[src/rtl/ricevitore_dav_rfd_pkg.sv]
// Shared types and constants for the dav_/rfd byte receiver.
package ricevitore_pkg;

    typedef enum logic {
        WAIT_DAV = 1'b0,
        WAIT_END = 1'b1
    } state_t;

    localparam int unsigned DATA_W = 8;

    // Reset value of the running minimum (the largest byte, so any write lowers it)
    localparam logic [DATA_W-1:0] MIN_INIT = 8'hFF;

endpackage

[src/rtl/ricevitore_dav_rfd_fifo_sync.sv]
// Synchronous show-ahead FIFO: registered occupancy count, power-of-two depth,
// and pointers that wrap naturally modulo DEPTH.
module fifo_sync #(
    parameter int unsigned DEPTH  = 4,
    parameter int unsigned DATA_W = 8,
    localparam int unsigned CW    = $clog2(DEPTH + 1),
    localparam int unsigned PW    = $clog2(DEPTH)
) (
    input  logic              clock,
    input  logic              reset_,
    input  logic              wr,
    input  logic [DATA_W-1:0] wdata,
    input  logic              rd,
    output logic [DATA_W-1:0] rdata,
    output logic              empty,
    output logic              full,
    output logic [CW-1:0]     count
);

    logic [DATA_W-1:0] mem [DEPTH];
    logic [PW-1:0]     wr_ptr;
    logic [PW-1:0]     rd_ptr;
    logic              do_wr;
    logic              do_rd;

    // Flags come straight from the registered count, so there is no write bypass when full
    assign empty = (count == CW'(0));
    assign full  = (count == CW'(DEPTH));
    assign do_wr = wr & ~full;
    assign do_rd = rd & ~empty;

    // Head is forced to zero while empty so dout never shows stale data
    assign rdata = empty ? '0 : mem[rd_ptr];

    // Storage array; needs no reset because empty masks the head
    always_ff @(posedge clock) begin
        if (do_wr) begin
            mem[wr_ptr] <= wdata;
        end
    end

    // Pointers and occupancy count
    always_ff @(posedge clock or negedge reset_) begin
        if (!reset_) begin
            wr_ptr <= '0;
            rd_ptr <= '0;
            count  <= '0;
        end else begin
            if (do_wr) begin
                wr_ptr <= wr_ptr + PW'(1);
            end
            if (do_rd) begin
                rd_ptr <= rd_ptr + PW'(1);
            end
            if (do_wr && !do_rd) begin
                count <= count + CW'(1);
            end else if (do_rd && !do_wr) begin
                count <= count - CW'(1);
            end
        end
    end

endmodule

[src/rtl/ricevitore_dav_rfd.sv]
// Consumer side of the 8-bit dav_/rfd four-phase handshake, buffering accepted
// bytes in a small FIFO drained by a local show-ahead reader.
// Optional build macro RICEVITORE_MIN_TRACK_EN adds the min_seen output,
// the running unsigned minimum of every byte written into the FIFO.
module ricevitore_dav_rfd
    import ricevitore_pkg::*;
#(
    parameter int unsigned DEPTH = 4,
    localparam int unsigned CW   = $clog2(DEPTH + 1)
) (
    input  logic              clock,
    input  logic              reset_,
    input  logic              dav_,
    input  logic [DATA_W-1:0] data,
    output logic              rfd,
    input  logic              rd,
    output logic [DATA_W-1:0] dout,
    output logic              empty,
    output logic              full,
    output logic [CW-1:0]     count
`ifdef RICEVITORE_MIN_TRACK_EN
    ,
    output logic [DATA_W-1:0] min_seen
`endif
);

    state_t state;
    logic   wr_en;

    // A byte is taken only on the first dav_ low sample with room in the FIFO
    assign wr_en = (state == WAIT_DAV) & ~dav_ & ~full;

    // Handshake FSM; rfd is registered and falls on the capture edge
    always_ff @(posedge clock or negedge reset_) begin
        if (!reset_) begin
            state <= WAIT_DAV;
            rfd   <= 1'b1;
        end else begin
            case (state)
                WAIT_DAV: begin
                    if (wr_en) begin
                        state <= WAIT_END;
                        rfd   <= 1'b0;
                    end
                end
                WAIT_END: begin
                    if (dav_) begin
                        state <= WAIT_DAV;
                        rfd   <= 1'b1;
                    end
                end
                default: begin
                    state <= WAIT_DAV;
                    rfd   <= 1'b1;
                end
            endcase
        end
    end

    // Byte buffer between the producer and the local reader
    fifo_sync #(
        .DEPTH  (DEPTH),
        .DATA_W (DATA_W)
    ) u_fifo (
        .clock  (clock),
        .reset_ (reset_),
        .wr     (wr_en),
        .wdata  (data),
        .rd     (rd),
        .rdata  (dout),
        .empty  (empty),
        .full   (full),
        .count  (count)
    );

`ifdef RICEVITORE_MIN_TRACK_EN
    // Running unsigned minimum of written bytes; reads leave it alone
    always_ff @(posedge clock or negedge reset_) begin
        if (!reset_) begin
            min_seen <= MIN_INIT;
        end else if (wr_en && (data < min_seen)) begin
            min_seen <= data;
        end
    end
`endif

endmodule

[config.mk]
export PLATFORM = ihp-sg13g2
export DESIGN_NAME = ricevitore_dav_rfd
export DESIGN_NICKNAME = d
export VERILOG_FILES = /design/src/rtl/ricevitore_dav_rfd_pkg.sv /design/src/rtl/ricevitore_dav_rfd_fifo_sync.sv /design/src/rtl/ricevitore_dav_rfd.sv
export SDC_FILE = /design/constraint.sdc
export NUM_CORES = 1
export LEC_CHECK = 0
export BUFFER_PORTS_ARGS = -buffer_cell sg13g2_buf_2
export CORE_ASPECT_RATIO = 1.2
export CORE_UTILIZATION = 44
export DETAILED_ROUTE_END_ITERATION = 12
export GPL_ROUTABILITY_DRIVEN = 0
export MAX_ROUTING_LAYER = Metal4
export PLACE_DENSITY = 0.64
export SYNTH_ARGS = -nofsm -noshare
export SYNTH_HDL_FRONTEND = slang
export SYNTH_HIERARCHICAL = 1
export SYNTH_SLANG_ARGS = --single-unit
[constraint.sdc]
create_clock -name clock -period 1.2 [get_ports clock]
set_clock_uncertainty 0.05 [all_clocks]
set_input_delay 0.12 -clock clock [delete_from_list [all_inputs] [get_ports clock]]
set_output_delay 0.12 -clock clock [all_outputs]
set_load 0.02 [all_outputs]
Word level (Yosys, flattened, before mapping):

Memory sizes are Yosys's and may differ from the RTL's.
Index checks and enable logic that the tools add are counted.

* register bits: 9
* latch bits: 0
* RAM bits: 32
* memory bits (read-only): 0
* output and inout port bits: 14
* logic and storage cells: 39
* memories kept: 1

Memories
* u_fifo.mem: words 4, bits a word 8, read ports 1, clocked after Yosys merged registers in 0, wr ports 1, line ricevitore_dav_rfd_fifo_sync.sv:20 `logic [DATA_W-1:0] mem [DEPTH];`

* $add $sub $neg: 4
* $mul: 0
* divide/modulo/power cells: 0
* order comparisons: 0
* equal/unequal tests: 3
* shift-type cells: 0
* mux-type cells: 11
* bitwise operators: 8
* reduce and logical (&&, ||, !) cells: 7

Operator list (number)
* 8-bit 2-to-1 mux: 1
* 1-bit 2-to-1 mux: 6
* 3-bit 2-to-1 mux: 2
* 2-bit by 1-bit adder with 2-bit output (second input constant): 2
* 1-bit AND: 4
* 1-bit NOT: 4
* 1-bit one-hot mux with 2 select lines: 2
* 3-bit by 1-bit adder with 3-bit output (second input constant): 1
* 3-bit equality test (second input constant): 1
* 3-bit zero test: 1
* 3-bit by 1-bit subtractor with 3-bit output (second input constant): 1
* 1-bit logical AND: 2
* 1-bit zero test: 2
* 2-bit by 1-bit inequality test with 1-bit output (second input constant): 1
* 2-bit inequality test (second input constant): 1
* 2-bit AND reduction: 1
* 2-bit nonzero test: 1

Logic depth before layout (Yosys ltp):

Gate-level depths: netlist (run 1).

* depth in word-level cells: 8
* mapped depth: 11
* gate-level depth less buffers: 8

Cells and area by module:

The synthesis (run 1) kept the hierarchy.

By module, submodules not included
* fifo_sync: instances 1, cells each 136, area each 3445.5 um^2, seq. area each 1910.6 um^2
* ricevitore_dav_rfd: instances 1, cells each 8, area each 154.2 um^2, seq. area each 98.0 um^2

Worst setup path before layout (run 1):

No wires, ideal clock.

* kind: reg-to-reg
* start point: register u_fifo.count[0]
* end point: memory u_fifo.mem[1][0]
* library setup time: 0.122 ns
* arrival: 1.279 ns
* path slack: -0.250 ns
* stages on the path, launching flop included: 12
* period minus slack after synthesis: 1.450 ns
* cell sequence: dfrbpq_1 -> buf_16 -> nor2_2 -> nand2_2 -> inv_4 -> nor3_2 -> buf_8 -> nand2_1 -> a21oi_1 -> nor2b_1 -> buf_4 -> mux2_1

* longest elaborated chain between the ends: 6

RTL lines
* start, declared: line ricevitore_dav_rfd_fifo_sync.sv:17 `output logic [CW-1:0] count`
* start signal, assigned: line ricevitore_dav_rfd_fifo_sync.sv:56 `count <= count + CW'(1);`
* start signal, assigned: line ricevitore_dav_rfd_fifo_sync.sv:58 `count <= count - CW'(1);`
* 3-bit equality test: line ricevitore_dav_rfd_fifo_sync.sv:28 `assign full = (count == CW'(DEPTH));`
* named net full: line ricevitore_dav_rfd.sv:19 `output logic full,`
* 1-bit NOT: line ricevitore_dav_rfd.sv:31 `assign wr_en = (state == WAIT_DAV) & ~dav_ & ~full;`
* 1-bit AND: line ricevitore_dav_rfd.sv:31
* named net wr_en: line ricevitore_dav_rfd.sv:28 `logic wr_en;`
* 1-bit AND: line ricevitore_dav_rfd_fifo_sync.sv:29 `assign do_wr = wr & ~full;`
* 1-bit 2-to-1 mux: line ricevitore_dav_rfd_fifo_sync.sv:37 `if (do_wr) begin`
* 1-bit 2-to-1 mux (implied by the code): line ricevitore_dav_rfd_fifo_sync.sv:38 `mem[wr_ptr] <= wdata;`
* end, declared: line ricevitore_dav_rfd_fifo_sync.sv:20

The timed path passes the listed nets, and every way through them passes these cells.

Worst setup path after layout (run 1):

* start point: input dav_
* end point: memory u_fifo.mem[1][1]

* longest elaborated chain between the ends: 6

RTL lines
* start, declared: line ricevitore_dav_rfd.sv:13 `input logic dav_,`
* 1-bit NOT: line ricevitore_dav_rfd.sv:31
* 1-bit AND (2 in series): line ricevitore_dav_rfd.sv:31
* named net wr_en: line ricevitore_dav_rfd.sv:28
* 1-bit AND: line ricevitore_dav_rfd_fifo_sync.sv:29
* 1-bit 2-to-1 mux: line ricevitore_dav_rfd_fifo_sync.sv:37
* 1-bit 2-to-1 mux (implied by the code): line ricevitore_dav_rfd_fifo_sync.sv:38

The timed path passes the listed nets, and every way through them passes these cells.

==> impl_metrics.env, run 1 <==
export IMPL_status="complete, but fails checks"
export IMPL_violations="setup timing"
export IMPL_clockRootBuffer="buf_4"
export IMPL_rsz0062_at_grt="yes"
export IMPL_power_total_w=0.00513
export IMPL_syn_to_final_growth_pct=21.9
export IMPL_path_class="in2reg"
export IMPL_switching_share_pct=21.7
export IMPL_ys_warn_count=4
export IMPL_synthFlopType="dfrbpq_1"
export IMPL_p_comb_share_pct=30.5
export IMPL_r2r_cells=9
export IMPL_antenna_left=0
export IMPL_intPower_w=0.00402
export IMPL_diodes=0
export IMPL_crit_arrival_ns=1.27
export IMPL_critPathLaunchType="input pin"
export IMPL_powerDensity_nw_per_um2=1170
export IMPL_synth_largest_area_cell="dfrbpq_1"
export IMPL_power_frac_seq_pct=57.5
export IMPL_antenna_found_initial=0
export IMPL_clk_pin_slew_ns=0.04
export IMPL_period_share_pct=101
export IMPL_finish_utilization_pct=56.6
export IMPL_startpoint="dav_"
export IMPL_drt_wl_total_um=5950
export IMPL_place_hpwl_um=4350
export IMPL_synth_top_area_share_pct=55.8
export IMPL_cts_num_sinks=41
export IMPL_drc=0
export IMPL_drtIter0Drc=25
export IMPL_clock_power_share_pct=11.9
export IMPL_p_leak_nw=235
export IMPL_core_area_um2=7760
export IMPL_pin_count=26
export IMPL_syn_cell_area_um2=3600
export IMPL_synth_cell_types=27
export IMPL_clk_latency_ns=0.23
export IMPL_maxSlewHeadroom_pct=91.4
export IMPL_port_buffers=25
export IMPL_setup_violations=5
export IMPL_fin_crit_ns=1.21
export IMPL_switching_power_w=0.00111
export IMPL_finalHoldViolCount=0
export IMPL_fp_dieW_um=118
export IMPL_layoutNonFillerInstCount=229
export IMPL_grt_pass1_wl_um=9270
export IMPL_vdd_ir_drop_max_mv=10.0
export IMPL_route_vias_total=1253
export IMPL_crit_path_end="u_fifo/mem[1][1]$_DFFE_PP_"
export IMPL_ctsLongestPathBuffers=2
export IMPL_yosysMostFrequentCell="dfrbpq_1"
export IMPL_nWellTaps=0
export IMPL_cp_required_ns=1.26
export IMPL_grt_overflow=0
export IMPL_r2r_start="u_fifo/count[0]$_DFFE_PN0P_"
export IMPL_grt_max_degree=9
export IMPL_die_area_um2=15800
export IMPL_final_nets=236
export IMPL_via_per_inst=5.47
export IMPL_firstDrtPassIters=4
export IMPL_initial_core_util_pct=46.4
export IMPL_grt_pass1_vias=1414
export IMPL_crit_path_max_fanout=8
export IMPL_worstMarginPinSlew_ns=0.217
export IMPL_hold_path_class="in2async"
export IMPL_htreeDepth=3
export IMPL_drive_gt1_share_pct=26.6
export IMPL_tns_ns=-0.0205
export IMPL_syn_inst=144
export IMPL_setup_ws_ns=-0.00804
export IMPL_fanout_violations=0
export IMPL_ys_seq_area_share_pct=55.8
export IMPL_placed_cells=209
export IMPL_cts_tree="built"
export IMPL_yosys_top_cells_count="dfrbpq_1, mux2_1, nor2b_1, mux4_1, nand2_1"
export IMPL_track_usage_pct=7.74
export IMPL_avgSynthCellArea_um2=25.0
export IMPL_slew_violations=0
export IMPL_fill_cells=424
export IMPL_rrSetupSlack_ns=0.02
export IMPL_rows=25
export IMPL_ys_ff_latch=41
export IMPL_routedWlPerCell_um=26.0
export IMPL_cts_inserted_buffers=9
export IMPL_drv_cap=0
export IMPL_die_h_um=134
export IMPL_post_place_ws_ns=0.00808
export IMPL_ys_top_cells_by_area="dfrbpq_1, mux2_1, mux4_1"
export IMPL_max_freq_mhz=828
export IMPL_r2r_end="u_fifo/mem[1][1]$_DFFE_PP_"
export IMPL_end_kind="register"
state kept, by name (all words and copies together), names as in the netlist:
signal / count
rfd: 1
state: 1
u_fifo/count: 3
u_fifo/mem: 32
u_fifo/rd_ptr: 2
u_fifo/wr_ptr: 2
through the flow:
stage | area, um2 | hold WS (ns)
floorplan | 3850 | 0.123
global placement | 4090 | 0.210
detailed placement | 4090 | 0.215
CTS | 4290 | 0.0162
global route | 4390 | 0.00928
finish | 4390 | 0.0271
cells in the final DEF (no fill, tap or decap), drive strengths merged:
cell,instances
a21oi,5
mux2,34
nand2,8
and4,1
nand3,2
and2,1
mux4,8
nand2b,1
xor2,2
inv,11
nor3,6
dlygate4sd3,1
xnor2,3
dfrbpq,41
nor2,4
nor2b,10
buf,55
tiehi,32
o21ai,2
a21o,2
critical path: stages:
cell           delay (ns)
dlygate4sd3_1        0.41
nor3_2               0.16
nand2_2              0.07
a21oi_2              0.09
nor2b_2              0.14
buf_8                0.11
mux2_1               0.16
power groups by stage:
stage | Clock, W | Combinational (W) | Sequential (W)
6_report | 0.000613 | 0.00157 | 0.00295
5_1_grt | 0.000688 | 0.00169 | 0.00300
4_1_cts | 0.000637 | 0.00150 | 0.00294
3_5_place_dp | 0 | 0.00147 | 0.00296
3_3_place_gp | 0 | 0.00144 | 0.00294
2_1_floorplan | 0 | 0.00119 | 0.00287
how the worst min path moves through the flow:
stage / to / slack, ns / depth (start not counted)
detailed placement: state$_DFF_PN0_ / 0.21 / 2
floorplan: state$_DFF_PN0_ / 0.12 / 1
global placement: state$_DFF_PN0_ / 0.21 / 2
CTS: u_fifo/rd_ptr[1]$_DFFE_PN0P_ / 0.02 / 1
global route: u_fifo/rd_ptr[0]$_DFFE_PN0P_ / 0.009 / 1
finish: u_fifo/rd_ptr[1]$_DFFE_PN0P_ / 0.03 / 1
cells by family (layout without fill, tap and decap cells):
| kind of cell | after synthesis | in the layout | synth area share, % |
|---|---|---|---|
| AO/OA/AOI/OAI | 9 | 9 | 2.47 |
| XOR/XNOR | 5 | 5 | 2.02 |
| buffers and inverters | 13 | 67 | 5.24 |
| flip-flops | 41 | 41 | 55.8 |
| multiplexers | 42 | 42 | 25.6 |
| other | 1 | 32 | 0.202 |
| AND/OR/NAND/NOR | 33 | 33 | 8.67 |
routing by layer:
metal	GRT usage [%]	wire length [um]
Metal2	14.5	3290
Metal3	8.50	2600
Metal4	0	60
Metal5	-	0
layout make-up:
| cell class | count | area (um2) | area share [%] |
|---|---|---|---|
| inverter | 4 | 27.2 | 0.620 |
| tie | 32 | 232 | 5.29 |
| clock inverter | 7 | 38.1 | 0.868 |
| sequential | 41 | 2020 | 46.0 |
| timing repair buffer | 47 | 528 | 12.0 |
| multi-input combinational | 89 | 1420 | 32.2 |
| clock buffer | 9 | 131 | 2.98 |
repair_timing:
action                                  CTS  global route
gates resized for setup                   7            14
pin swaps                                 0             5
endpoints found under the setup margin   15            42
setup buffers                             0             4
hold endpoints to repair                  1             0
hold buffers                              1             0
Power figures use the tool's default switching activity.
==> run 2, diff against run 1 <==
--- a/config.mk
+++ b/config.mk
@@ -11,7 +11,7 @@
 export DETAILED_ROUTE_END_ITERATION = 12
 export GPL_ROUTABILITY_DRIVEN = 0
 export MAX_ROUTING_LAYER = Metal4
-export PLACE_DENSITY = 0.64
+export PLACE_DENSITY = 0.67
 export SYNTH_ARGS = -nofsm -noshare
 export SYNTH_HDL_FRONTEND = slang
 export SYNTH_HIERARCHICAL = 1
==> run 2 against run 1 <==
  * The run now ends clean
  * Largest power group unchanged
  * Maximum frequency is 3.8% higher
  * Sequential share of layout area shrank 0.40 points
  * Critical path type is now reg2reg
  * Worst hold slack improved by 0.023 ns
  * Clock power is essentially flat
  * Total power is 0.88% lower
==> impl_metrics.env, run 2 (same netlist as run 1, synthesis figures left out) <==
export IMPL_final_cell_mix="dfrbpq_1, mux2_1, tiehi"
export IMPL_drive_gt1_share_pct=25.6
export IMPL_hold_path_class="in2reg"
export IMPL_critPathLaunchType="register"
export IMPL_crit_path_max_fanout=8
export IMPL_fp_dieW_um=118
export IMPL_ctsLongestPathBuffers=2
export IMPL_vdd_ir_drop_max_mv=8.22
export IMPL_routedWlPerCell_um=25.5
export IMPL_top_register="u_fifo/mem"
export IMPL_max_freq_mhz=859
export IMPL_powerDensity_nw_per_um2=1150
export IMPL_drtIter0Drc=44
export IMPL_htreeDepth=3
export IMPL_p_leak_nw=233
export IMPL_finalHoldViolCount=0
export IMPL_fin_area_um2=4420
export IMPL_grt_pass1_vias=1399
export IMPL_cp_required_ns=1.26
export IMPL_holdWs_ns=0.0499
export IMPL_drt_wl_total_um=6080
export IMPL_track_usage_pct=7.97
export IMPL_fin_crit_ns=1.16
export IMPL_largest_register_ffs=32
export IMPL_slowest_stage="dfrbpq_2"
export IMPL_rsz0062_at_grt="yes"
export IMPL_initial_core_util_pct=46.4
export IMPL_antenna_found_initial=0
export IMPL_drv_cap=0
export IMPL_fanout_violations=0
export IMPL_reg_largest_list="u_fifo/mem: 32 flops, u_fifo/count: 3 flops"
export IMPL_grt_max_degree=9
export IMPL_status="complete, no violations"
export IMPL_setup_violations=0
export IMPL_antenna_left=0
export IMPL_diodes=0
export IMPL_grt_pass1_wl_um=9500
export IMPL_nWellTaps=0
export IMPL_firstDrtPassIters=4
export IMPL_path_cells="nor2_2 > nand2_2 > inv_4 > nor3_2 > buf_2 > nand2_1 > nor3_2 > buf_8 > mux2_1"
export IMPL_cts_tree="built"
export IMPL_clk_pin_slew_ns=0.05
export IMPL_core_area_um2=7760
export IMPL_pin_count=26
export IMPL_slew_violations=0
export IMPL_clk_latency_ns=0.23
export IMPL_layout_commonest_cell="dfrbpq_1"
export IMPL_syn_to_final_growth_pct=22.8
export IMPL_grt_overflow=0
export IMPL_route_vias_total=1295
export IMPL_rrSetupSlack_ns=0.04
export IMPL_worstMarginPinSlew_ns=0.164
export IMPL_die_area_um2=15800
export IMPL_die_h_um=134
export IMPL_period_share_pct=97.0
export IMPL_place_hpwl_um=4470
export IMPL_cp_common_cell="nor3_2"
export IMPL_crit_arrival_ns=1.23
export IMPL_path_class="reg2reg"
export IMPL_power_total_w=0.00508
export IMPL_port_buffers=25
export IMPL_drc=0
export IMPL_via_per_inst=5.44
export IMPL_cts_num_sinks=41
export IMPL_rows=25
export IMPL_cts_inserted_buffers=9
export IMPL_end_kind="register"
export IMPL_placed_area_um2=4100
export IMPL_final_nets=245
export IMPL_maxSlewHeadroom_pct=93.5
export IMPL_clockRootBuffer="buf_4"
export IMPL_max_stage_delay_ns=0.20
[run 2: critical path, delay by kind of cell, from the launching register on]
family                 cells  cell delay (ns)
buffers and inverters      3             0.29
muxes                      1             0.16
DFF                        1             0.20
and+or+nand+nor            5             0.35
[run 2: stage by stage]
| step | setup TNS, ns | std cells | utilization [%] | worst slack (ns) |
|---|---|---|---|---|
| after floorplan | -3.45 | 175 | - | -0.160 |
| after global placement | 0 | 209 | 52.9 | 0.0244 |
| after detailed placement | -0.128 | 209 | 52.9 | -0.0273 |
| after CTS | 0 | 236 | 56.4 | 0.00542 |
| after global routing | -0.335 | 238 | 57.0 | -0.0393 |
| final | 0 | 238 | 57.0 | 0.0365 |
[run 2: metal layers]
metal | vias up | track usage, % | wire length (um)
Metal3 | 12 | 7.60 | 2430
Metal5 | - | - | 0
Metal1 | 698 | - | -
Metal2 | 585 | 16.4 | 3590
Metal4 | 0 | 0 | 63
[run 2: power by group]
group          switching [W]  internal (W)  total [W]
logic               0.000554      0.000984    0.00154
registers           0.000242       0.00269    0.00294
clock network       0.000318      0.000293   0.000611
[run 2: area by class of cell]
cell class,instances,area [um2]
Clock buffer,9,131
Clock inverter,7,38.1
Fill cell,422,3340
Inverter,4,27.2
Multi-Input combinational cell,89,1410
Sequential cell,41,2010
Tie cell,32,232
Timing Repair Buffer,56,566
[run 2: worst paths after layout]
path	startpoint	to	cells past startpoint
worst min-delay path	data[5]	u_fifo/mem[2][5]$_DFFE_PP_	2
min in group asynchronous	reset_	u_fifo/wr_ptr[0]$_DFFE_PN0P_	1
worst min register to register	rfd$_DFFE_PN1P_	rfd$_DFFE_PN1P_	1
worst max-delay path	u_fifo/count[0]$_DFFE_PN0P_	u_fifo/mem[2][3]$_DFFE_PP_	9
worst max register to register	u_fifo/count[0]$_DFFE_PN0P_	u_fifo/mem[2][3]$_DFFE_PP_	9
max in group asynchronous	reset_	u_fifo/rd_ptr[1]$_DFFE_PN0P_	2
[run 2: what timing repair did]
| item | in CTS | in global routing |
|---|---|---|
| endpoints found under the hold margin | 1 | 0 |
| setup endpoints to repair | 25 | 37 |
| gates cloned | 0 | 0 |
| gates resized for setup | 5 | 8 |
| hold buffers | 1 | 0 |
| setup buffers | 10 | 3 |
| pin swaps | 2 | 1 |
==> run 3, diff against run 2 <==
--- a/config.mk
+++ b/config.mk
@@ -5,6 +5,7 @@
 export SDC_FILE = /design/constraint.sdc
 export NUM_CORES = 1
 export LEC_CHECK = 0
+export ABC_AREA = 1
 export BUFFER_PORTS_ARGS = -buffer_cell sg13g2_buf_2
 export CORE_ASPECT_RATIO = 1.2
 export CORE_UTILIZATION = 44
@@ -12,6 +13,7 @@
 export GPL_ROUTABILITY_DRIVEN = 0
 export MAX_ROUTING_LAYER = Metal4
 export PLACE_DENSITY = 0.67
+export SLEW_MARGIN = 40
 export SYNTH_ARGS = -nofsm -noshare
 export SYNTH_HDL_FRONTEND = slang
 export SYNTH_HIERARCHICAL = 1
==> run 3 against run 2 <==
  * Combinational power up 50%
  * Final area up 5.7%
  * Synthesized cell count up 59%
  * Register-to-register slack about the same
  * Sequential share of layout area down 2.4 points
  * Area after synthesis up 1.3%
  * Largest cell class unchanged
  * Critical endpoint is now u_fifo/mem[2][1]$_DFFE_PP_
  * Total power up 15%
  * Maximum frequency up 0.40%
==> impl_metrics.env, run 3 <==
export IMPL_status="complete, no violations"
export IMPL_ys_top_cells_by_area="dfrbpq_1, o21ai_1, nand2_1"
export IMPL_die_area_um2=15900
export IMPL_metal2_length_um=3530
export IMPL_final_cell_mix="nand2_1, o21ai_1, dfrbpq_1"
export IMPL_syn_to_final_growth_pct=28.1
export IMPL_period_share_pct=96.6
export IMPL_grt_max_degree=9
export IMPL_holdWs_ns=0.0667
export IMPL_max_freq_mhz=863
export IMPL_fill_cells=472
export IMPL_path_class="reg2reg"
export IMPL_drive_gt1_share_pct=23.8
export IMPL_avgSynthCellArea_um2=15.9
export IMPL_firstDrtPassIters=4
export IMPL_clockRootBuffer="buf_4"
export IMPL_finalHoldViolCount=0
export IMPL_vdd_ir_drop_max_mv=10.9
export IMPL_htreeDepth=3
export IMPL_port_buffers=25
export IMPL_antenna_left=0
export IMPL_drv_cap=0
export IMPL_initial_core_util_pct=44.9
export IMPL_fin_area_um2=4670
export IMPL_fp_dieW_um=118
export IMPL_cp_required_ns=1.26
export IMPL_clk_latency_ns=0.23
export IMPL_hold_path_class="in2reg"
export IMPL_via_per_inst=5.29
export IMPL_pin_count=26
export IMPL_worstMarginPinSlew_ns=0.230
export IMPL_core_area_um2=8110
export IMPL_synth_cell_types=19
export IMPL_drc=0
export IMPL_yosysMostFrequentCell="nand2_1"
export IMPL_cts_tree="built"
export IMPL_syn_cell_area_um2=3650
export IMPL_cts_inserted_buffers=9
export IMPL_route_vias_total=1736
export IMPL_placed_area_um2=4150
export IMPL_slew_violations=0
export IMPL_ys_warn_count=4
export IMPL_place_hpwl_um=4700
export IMPL_largest_register_ffs=32
export IMPL_grt_overflow=0
export IMPL_end_kind="register"
export IMPL_wl_metal4_um=174
export IMPL_drtIter0Drc=106
export IMPL_regArea_um2=2020
export IMPL_tns_ns=0
export IMPL_diodes=0
export IMPL_rsz0062_at_grt="yes"
export IMPL_grt_pass1_wl_um=10300
export IMPL_ys_ff_latch=41
export IMPL_critPathLaunchType="register"
export IMPL_max_stage_delay_ns=0.19
export IMPL_yosys_top_cells_count="nand2_1, dfrbpq_1, o21ai_1, inv_1, a21oi_1"
export IMPL_crit_path_max_fanout=7
export IMPL_top_register="u_fifo/mem"
export IMPL_synth_largest_area_cell="dfrbpq_1"
export IMPL_finish_utilization_pct=57.6
export IMPL_crit_arrival_ns=1.21
export IMPL_ys_seq_area_share_pct=55.1
export IMPL_grt_pass1_vias=1699
export IMPL_drt_wl_total_um=6490
export IMPL_cts_num_sinks=41
export IMPL_die_h_um=135
export IMPL_slowest_stage="dfrbpq_2"
export IMPL_reg_largest_list="u_fifo/mem: 32 flops, u_fifo/count: 3 flops"
export IMPL_setup_violations=0
export IMPL_fanout_violations=0
export IMPL_rows=26
export IMPL_routedWlPerCell_um=19.8
export IMPL_track_usage_pct=8.38
export IMPL_powerDensity_nw_per_um2=1250
export IMPL_clk_pin_slew_ns=0.05
export IMPL_fin_crit_ns=1.16
export IMPL_final_nets=335
export IMPL_nWellTaps=0
export IMPL_path_cells="nor2_2 > nand2_2 > inv_4 > nor2_2 > nand2_2 > inv_2 > inv_2 > a21oi_2 > nand3_1 > buf_4 > o21ai_1"
export IMPL_synthFlopType="dfrbpq_1"
export IMPL_metal3_wirelength_um=2780
export IMPL_syn_inst=229
export IMPL_antenna_found_initial=0
export IMPL_synth_top_area_share_pct=55.1
export IMPL_maxSlewHeadroom_pct=90.8
export IMPL_ctsLongestPathBuffers=2
export IMPL_multi_input_comb_area_um2=1370
export IMPL_p_leak_nw=238
==> run 3: cell types whose count changed in the layout (fill, tap and decap cells not counted), sizes merged, moves of 11 or more <==
cell and change:
o21ai +39, mux2 -34, a21oi +14, inv +23
nand2b +15, nand2 +39, nand3 +11
==> run 3: routing by layer <==
metal   part of all wire [%]  track usage, %
Metal5                     0               -
Metal4                   2.7           0.245
Metal3                    43            8.90
Metal2                    54            15.8
==> run 3: stage by stage <==
| stage | instances | setup slack [ns] | total power [W] |
|---|---|---|---|
| floorplan | 260 | 0.00254 | 0.00414 |
| global placement | 297 | 0.0497 | 0.00473 |
| detailed placement | 297 | 0.00156 | 0.00477 |
| CTS | 315 | -0.0138 | 0.00544 |
| global route | 328 | -0.0684 | 0.00621 |
| finish | 328 | 0.0411 | 0.00584 |
==> run 3: area by class of cell <==
cell class | count | share of cell area, %
clock buffers | 9 | 2.80
clock inverters | 7 | 0.816
inverters | 27 | 3.50
multi-input cells | 150 | 29.4
flip-flops and latches | 41 | 43.2
tie cells | 32 | 4.97
repair buffers | 62 | 15.4
==> run 3: logic make-up (layout without fill, tap and decap cells) <==
| family | count (synthesis) | count (layout) | synth area share (%) |
|---|---|---|---|
| other | 1 | 32 | 0.199 |
| buffers and inverters | 37 | 105 | 8.06 |
| AOI/OAI and AO/OA | 60 | 60 | 14.9 |
| DFF | 41 | 41 | 55.1 |
| xor gates and xnor gates | 6 | 6 | 2.39 |
| and+or+nand+nor | 84 | 84 | 19.3 |
==> run 3: final timing paths <==
| check | start | endpoint | slack, ns | cells past startpoint |
|---|---|---|---|---|
| worst max-delay path | u_fifo/count[0]$_DFFE_PN0P_ | u_fifo/mem[2][1]$_DFFE_PP_ | 0.04 | 11 |
| worst min-delay path | dav_ | rfd$_DFFE_PN1P_ | 0.07 | 4 |
| worst max register to register | u_fifo/count[0]$_DFFE_PN0P_ | u_fifo/mem[2][1]$_DFFE_PP_ | 0.04 | 11 |
| worst min register to register | u_fifo/wr_ptr[0]$_DFFE_PN0P_ | u_fifo/wr_ptr[0]$_DFFE_PN0P_ | 0.24 | 1 |
| max in group asynchronous | reset_ | state$_DFF_PN0_ | 0.43 | 3 |
| min in group asynchronous | reset_ | rfd$_DFFE_PN1P_ | 0.38 | 2 |
==> run 3: timing repair <==
action,in CTS,in global routing
hold endpoints to repair,2,0
setup buffers,0,13
hold buffers,2,0
pin swaps,0,12
gates resized for setup,9,34
setup endpoints to repair,15,41
==> run 3: power by group <==
group	total, W	internal [W]	switching (W)
logic	0.00231	0.00111	0.00120
registers	0.00290	0.00270	0.000207
clock network	0.000620	0.000293	0.000327
==> run 3: critical path: cells and delay by family (launching register included) <==
family,cells,cell delay [ns]
DFF,1,0.19
buffers and inverters,4,0.25
and+or+nand+nor,5,0.36
AOI/OAI and AO/OA,2,0.17
